<file path="src/rtl/grid_writer_pkg.sv">
// Shared grid geometry and command opcodes for the grid writer and the pixel reader.
// The geometry constants also serve as the default parameter values of the blocks that use them.
package grid_writer_pkg;

  localparam int unsigned GRID_COLS  = 40;
  localparam int unsigned GRID_ROWS  = 30;
  localparam int unsigned GRID_CELLS = GRID_COLS * GRID_ROWS;

  typedef enum logic [2:0] {
    OpNop       = 3'd0,
    OpSet       = 3'd1,
    OpClear     = 3'd2,
    OpToggle    = 3'd3,
    OpClearAll  = 3'd4,
    OpFillAll   = 3'd5,
    OpFillRow   = 3'd6,
    OpInvertAll = 3'd7
  } grid_op_e;

  function automatic logic is_sweep_op(grid_op_e op);
    return (op == OpClearAll) || (op == OpFillAll) || (op == OpInvertAll);
  endfunction

endpackage

</file>
<file path="src/rtl/grid_row_op.sv">
// Computes the next value of one grid row from its current value and an opcode.
// Cell ops only touch the column selected by col, and only when col_valid is set.
module grid_row_op
  import grid_writer_pkg::*;
#(
  parameter int unsigned COLS = GRID_COLS
) (
  input  logic [COLS-1:0] old_row,
  input  logic [2:0]      op,
  input  logic [5:0]      col,
  input  logic            col_valid,
  output logic [COLS-1:0] new_row
);

  logic [COLS-1:0] cell_mask;

  always_comb begin
    cell_mask = '0;
    for (int unsigned i = 0; i < COLS; i++) begin
      cell_mask[i] = col_valid && (32'(col) == i);
    end
  end

  always_comb begin
    new_row = old_row;
    unique case (grid_op_e'(op))
      OpSet:                 new_row = old_row | cell_mask;
      OpClear:               new_row = old_row & ~cell_mask;
      OpToggle:              new_row = old_row ^ cell_mask;
      OpFillRow, OpFillAll:  new_row = '1;
      OpClearAll:            new_row = '0;
      OpInvertAll:           new_row = ~old_row;
      default:               new_row = old_row;
    endcase
  end

endmodule

</file>
<file path="src/rtl/grid_writer.sv">
// Command-driven writer for a cell bitmap: single-cell and single-row ops finish in one cycle,
// whole-grid ops sweep one row per cycle while the block reports busy.
module grid_writer #(
  parameter int unsigned GRID_COLS = grid_writer_pkg::GRID_COLS,
  parameter int unsigned GRID_ROWS = grid_writer_pkg::GRID_ROWS
) (
  input  logic                             clk_74a,
  input  logic                             reset,
  input  logic                             cmd_valid,
  output logic                             cmd_ready,
  input  logic [2:0]                       cmd_op,
  input  logic [5:0]                       cmd_col,
  input  logic [4:0]                       cmd_row,
  output logic [0:GRID_ROWS*GRID_COLS-1]   grid_ram,
  output logic                             busy,
  output logic                             cmd_error
);

  import grid_writer_pkg::*;

  typedef enum logic {StIdle, StSweep} state_e;

  state_e                 state_q, state_d;
  grid_op_e               op_q, op_d;
  logic [4:0]             row_cnt_q, row_cnt_d;
  logic                   err_q, err_d;
  logic [GRID_COLS-1:0]   rows_q [GRID_ROWS];

  logic                   row_ok, col_ok;
  logic                   row_we;
  logic [4:0]             sel_row;
  logic [2:0]             ro_op;
  logic                   ro_col_valid;
  logic [GRID_COLS-1:0]   old_row, new_row;

  assign row_ok    = 32'(cmd_row) < GRID_ROWS;
  assign col_ok    = 32'(cmd_col) < GRID_COLS;
  assign cmd_ready = (state_q == StIdle);
  assign busy      = (state_q == StSweep);
  assign cmd_error = err_q;

  always_comb begin
    state_d      = state_q;
    op_d         = op_q;
    row_cnt_d    = row_cnt_q;
    err_d        = 1'b0;
    row_we       = 1'b0;
    sel_row      = row_ok ? cmd_row : 5'd0;
    ro_op        = cmd_op;
    ro_col_valid = 1'b0;

    unique case (state_q)
      StIdle: begin
        if (cmd_valid) begin
          unique case (grid_op_e'(cmd_op))
            OpSet, OpClear, OpToggle: begin
              if (row_ok && col_ok) begin
                row_we       = 1'b1;
                ro_col_valid = 1'b1;
              end else begin
                err_d = 1'b1;
              end
            end
            OpFillRow: begin
              if (row_ok) row_we = 1'b1;
              else        err_d  = 1'b1;
            end
            OpClearAll, OpFillAll, OpInvertAll: begin
              state_d   = StSweep;
              op_d      = grid_op_e'(cmd_op);
              row_cnt_d = 5'd0;
            end
            default: ;
          endcase
        end
      end
      StSweep: begin
        sel_row = row_cnt_q;
        ro_op   = op_q;
        row_we  = 1'b1;
        // Counter parks on the last row instead of wrapping.
        if (row_cnt_q == 5'(GRID_ROWS - 1)) state_d = StIdle;
        else                                 row_cnt_d = row_cnt_q + 5'd1;
      end
      default: state_d = StIdle;
    endcase
  end

  assign old_row = rows_q[sel_row];

  grid_row_op #(
    .COLS(GRID_COLS)
  ) u_row_op (
    .old_row   (old_row),
    .op        (ro_op),
    .col       (cmd_col),
    .col_valid (ro_col_valid),
    .new_row   (new_row)
  );

  always_ff @(posedge clk_74a or posedge reset) begin
    if (reset) begin
      state_q   <= StIdle;
      op_q      <= OpNop;
      row_cnt_q <= 5'd0;
      err_q     <= 1'b0;
      for (int r = 0; r < int'(GRID_ROWS); r++) rows_q[r] <= '0;
    end else begin
      state_q   <= state_d;
      op_q      <= op_d;
      row_cnt_q <= row_cnt_d;
      err_q     <= err_d;
      if (row_we) rows_q[sel_row] <= new_row;
    end
  end

  always_comb begin
    grid_ram = '0;
    for (int r = 0; r < int'(GRID_ROWS); r++) begin
      for (int c = 0; c < int'(GRID_COLS); c++) begin
        grid_ram[r * int'(GRID_COLS) + c] = rows_q[r][c];
      end
    end
  end

endmodule

</file>
<file path="config.mk">
export PLATFORM = asap7
export DESIGN_NAME = grid_writer
export DESIGN_NICKNAME = d
export VERILOG_FILES = /design/src/rtl/grid_writer_pkg.sv /design/src/rtl/grid_row_op.sv /design/src/rtl/grid_writer.sv
export SDC_FILE = /design/constraint.sdc
export NUM_CORES = 2
export LEC_CHECK = 0
export ABC_CLOCK_PERIOD_IN_PS = 5750
export BUFFER_PORTS_ARGS = -buffer_cell BUFx3_ASAP7_75t_R
export CAP_MARGIN = 5
export CORE_ASPECT_RATIO = 1.25
export CORE_MARGIN = 1
export CORE_UTILIZATION = 55
export CORNER = TC
export DETAILED_ROUTE_END_ITERATION = 10
export HOLD_SLACK_MARGIN = 15.0
export PLACE_DENSITY = 0.78
export SLEW_MARGIN = 20
export SYNTH_ARGS = -nofsm -noshare
export SYNTH_HDL_FRONTEND = slang
export SYNTH_HIERARCHICAL = 1
export SYNTH_MINIMUM_KEEP_SIZE = 0
export SYNTH_SLANG_ARGS = --single-unit
</file>
<file path="constraint.sdc">
# times in ps, capacitances in fF
create_clock -name clk_74a -period 5750 [get_ports clk_74a]
set_input_delay 1150 -clock clk_74a [delete_from_list [all_inputs] [get_ports clk_74a]]
set_output_delay 1150 -clock clk_74a [all_outputs]
set_load 2 [all_outputs]
</file>
==> impl_metrics.json <==
{
  "status": "completed",
  "die_h_um": 49.8,
  "layout.nets": 9441,
  "path_cells": "BUFx3, AND4x1, BUFx3, OA21x2, BUFx10, BUFx24, BUFx24, AND2x2, BUFx3, AO221x1, AOI21x1, OR4x1, NAND2x1, AO21x1, AO221x1, BUFx3, OA21x2",
  "synth_warnings": 33,
  "holdBufCountCts": 0,
  "p_leak_uw": 0.939,
  "wl_um": 35800,
  "peakVddDrop_mv": 0.773,
  "drive_gt1_share_pct": 34.7,
  "rsz0062_at_grt": "false",
  "vias": 84500,
  "synth_fa_ha_area_share_pct": 0,
  "firstDrtPassIters": 4,
  "start_kind": "input pin",
  "rrSetupSlack_ps": 4552,
  "hold_path_depth": 1,
  "finalSetupTns_ps": 0,
  "critPathSlowestCell": "AND4x1",
  "timing.fmax_ghz": 0.475,
  "clock_skew_ps": 13.9,
  "final_common_cell": "NAND2x1",
  "seq_area_sq_um": 459,
  "worst_hold_path_type": "flip-flop to flip-flop",
  "cap_violations": 0,
  "die_w_um": 40.2,
  "cts_sinks": 1210,
  "ant_nets": 0,
  "yosys.area_share.simple_pct": 19.9,
  "top_layer_used": "M7",
  "vias_per_cell": 8.53,
  "root_buffer": "BUFx16f",
  "whs_endpoint": "op_q[2]$_DFFE_PP0P_",
  "clk_path_buf_depth": 3,
  "drtIter0Drc": 2502,
  "maxSlewViolCount": 0,
  "pin_count": 1220,
  "synthXorXnorAreaFrac_pct": 0.0319,
  "cp.arrival_ps": 2179,
  "rows": 176,
  "path_delay_family": "buffers and inverters",
  "grt_pass1_wl_um": 48900,
  "synth_area_per_cell_sq_um": 0.134,
  "path_class": "input pin to flip-flop",
  "numCtsBuffers": 60,
  "clkTransAtPathRegs_ps": 17,
  "multi_input_area_sq_um": 438,
  "period_minus_slack_ps": 2107,
  "critPathMostFrequentCell": "BUFx3",
  "fin_crit_sh_pct": 36.6,
  "io_buffers": 1219,
  "cts_resized": 0,
  "crit_buf_inv": 7,
  "finalHoldViolCount": 0,
  "start_util_pct": 55.4,
  "routabilityCongestion": 0.631,
  "synth_compound_area_share_pct": 23.7,
  "timing.hold.ws_ps": 58.3,
  "fillerInstances": 9576,
  "wl_per_cell_um": 3.62,
  "cts_tree": "built",
  "synth_seq_cells": 1210,
  "syn_to_final_growth_pct": 17.4,
  "diodes": 0,
  "hold_start": "op_q[2]$_DFFE_PP0P_",
  "cp_data_required_time_ps": 5822,
  "critPathMaxFanout": 85,
  "dr_wl_m4_um": 7350,
  "post-cts-setup-buffer-count": 0,
  "die-area_sq_mm": 0.00200,
  "endpoint_kind": "flip-flop",
  "htree_num_levels": 2,
  "powerDensity_mw_per_mm2": 1610,
  "critPathMaxStageDelay_ps": 104,
  "dr_wl_m3_um": 16700,
  "synth_comb_area_leader": "compound AO/OA/AOI/OAI gates",
  "ys_types": 35,
  "finalSetupViolCount": 0,
  "clock_latency_ps": 102,
  "core_area_sq_mm": 0.00181,
  "r2r-end": "grid_ram[182]$_DFFE_PP0P_",
  "worstReg2RegStart": "busy$_DFF_PP0_",
  "grt_use_total_pct": 20.5,
  "post-dp-hpwl_um": 25700,
  "drt-m2-wl_um": 10100,
  "synth_area_sq_mm": 0.00101,
  "tightest_slew_ps": 293,
  "ff2ff_path_depth": 16,
  "synth_seq_area_share_pct": 45.6,
  "grt_max_degree": 147,
  "final_cell_mix": "NAND2x1 (1397), BUFx3 (1289), OA21x2 (1259)",
  "synthCells": 7487,
  "grt_overflow": 0,
  "slew_headroom_pct": 8.49,
  "drc": 0,
  "grt_pass1_vias": 69600
}
layout make-up:
class                      instances  area share (%)
clock inverter                    15           0.106
tap                              441            1.09
sequential                      1210            38.8
timing repair buffer            1375            11.2
clock buffer                      93            2.62
inverter                        1228            4.56
tie                             1210            4.48
multi-input combinational       4339            37.1
per-stage QoR:
step	total power (uW)	instance area, sq um	instances	setup slack [ps]	util (%)
after floorplan	1360	1060	8696	1196	-
after global placement	1640	1130	9753	3577	62.6
after detailed placement	1650	1140	9767	3602	62.8
after CTS	1860	1170	9875	3714	64.5
after global routing	1940	1180	9911	3651	65.1
final	1910	1180	9911	3643	65.1
report_power, final:
| group | leakage [uW] | total (uW) | switching, uW | internal [uW] |
|---|---|---|---|---|
| Combinational | 0.651 | 1160 | 644 | 513 |
| Sequential | 0.237 | 537 | 116 | 421 |
| Clock | 0.0508 | 209 | 89.1 | 120 |
| Total | 0.939 | 1910 | 850 | 1050 |
sequential cells by signal (all words and copies together) (netlist names):
register   count
grid_ram    1200
busy           1
op_q           3
row_cnt_q      5
cmd_error      1
per-layer routing:
layer,global-route usage (%),vias to the layer above
M7,0.0768,-
M6,0,6
M5,5.47,24
M4,9.73,1203
M3,40.0,10000
M2,46.4,46300
M1,-,26900
Yosys cell counts:
cell type    number  area [sq um]
BUFx4f           27          3.15
OR5x1            10          1.17
INVx2             1        0.0583
TIEHIx1           1        0.0437
AND4x1           24          2.45
AND3x1          330          28.9
OAI21x1           2         0.233
AO221x1          77          11.2
OR2x2             9         0.787
AND2x2           67          5.86
NOR2x1           45          3.94
AO32x1            1         0.117
OR3x1           282          24.7
XOR2x2            1         0.160
AO31x2           21          4.90
AO211x2          54          12.6
BUFx2           544          39.7
AOI211x1         46          8.05
DFFASRHQNx1    1210           459
OA31x2            3         0.656
OR4x1            88          8.98
OA211x2         381          44.4
BUFx12f           1         0.262
AOI21x1          80          9.33
XNOR2x2           1         0.160
AO21x1           81          7.09
OAI22x1          74          10.8
BUFx3           134          11.7
BUFx6f            3         0.437
INVx8             1         0.146
OA21x2         1259           128
INVx1          1226          53.6
OR4x2             2         0.233
NAND2x1        1397           122
NAND3x1           4         0.642
worst max path at each step:
stage,start,end,slack [ps],cells past startpoint
floorplan,reset,busy$_DFF_PP0_,1196,1
global placement,cmd_row[1],grid_ram[325]$_DFFE_PP0P_,3577,14
detailed placement,cmd_row[1],grid_ram[360]$_DFFE_PP0P_,3602,16
CTS,cmd_row[1],grid_ram[532]$_DFFE_PP0P_,3714,16
global route,cmd_row[1],grid_ram[182]$_DFFE_PP0P_,3651,17
finish,cmd_row[1],grid_ram[182]$_DFFE_PP0P_,3643,17
cell families (layout without fill, tap and decap cells):
kind of cell | count (synthesis) | after routing
xor gates and xnor gates | 2 | 2
and+or+nand+nor | 2258 | 2258
buffers and inverters | 1937 | 2711
other | 1 | 1210
AOI/OAI and AO/OA | 2079 | 2079
DFF | 1210 | 1210
Power figures use the tool's default switching activity.
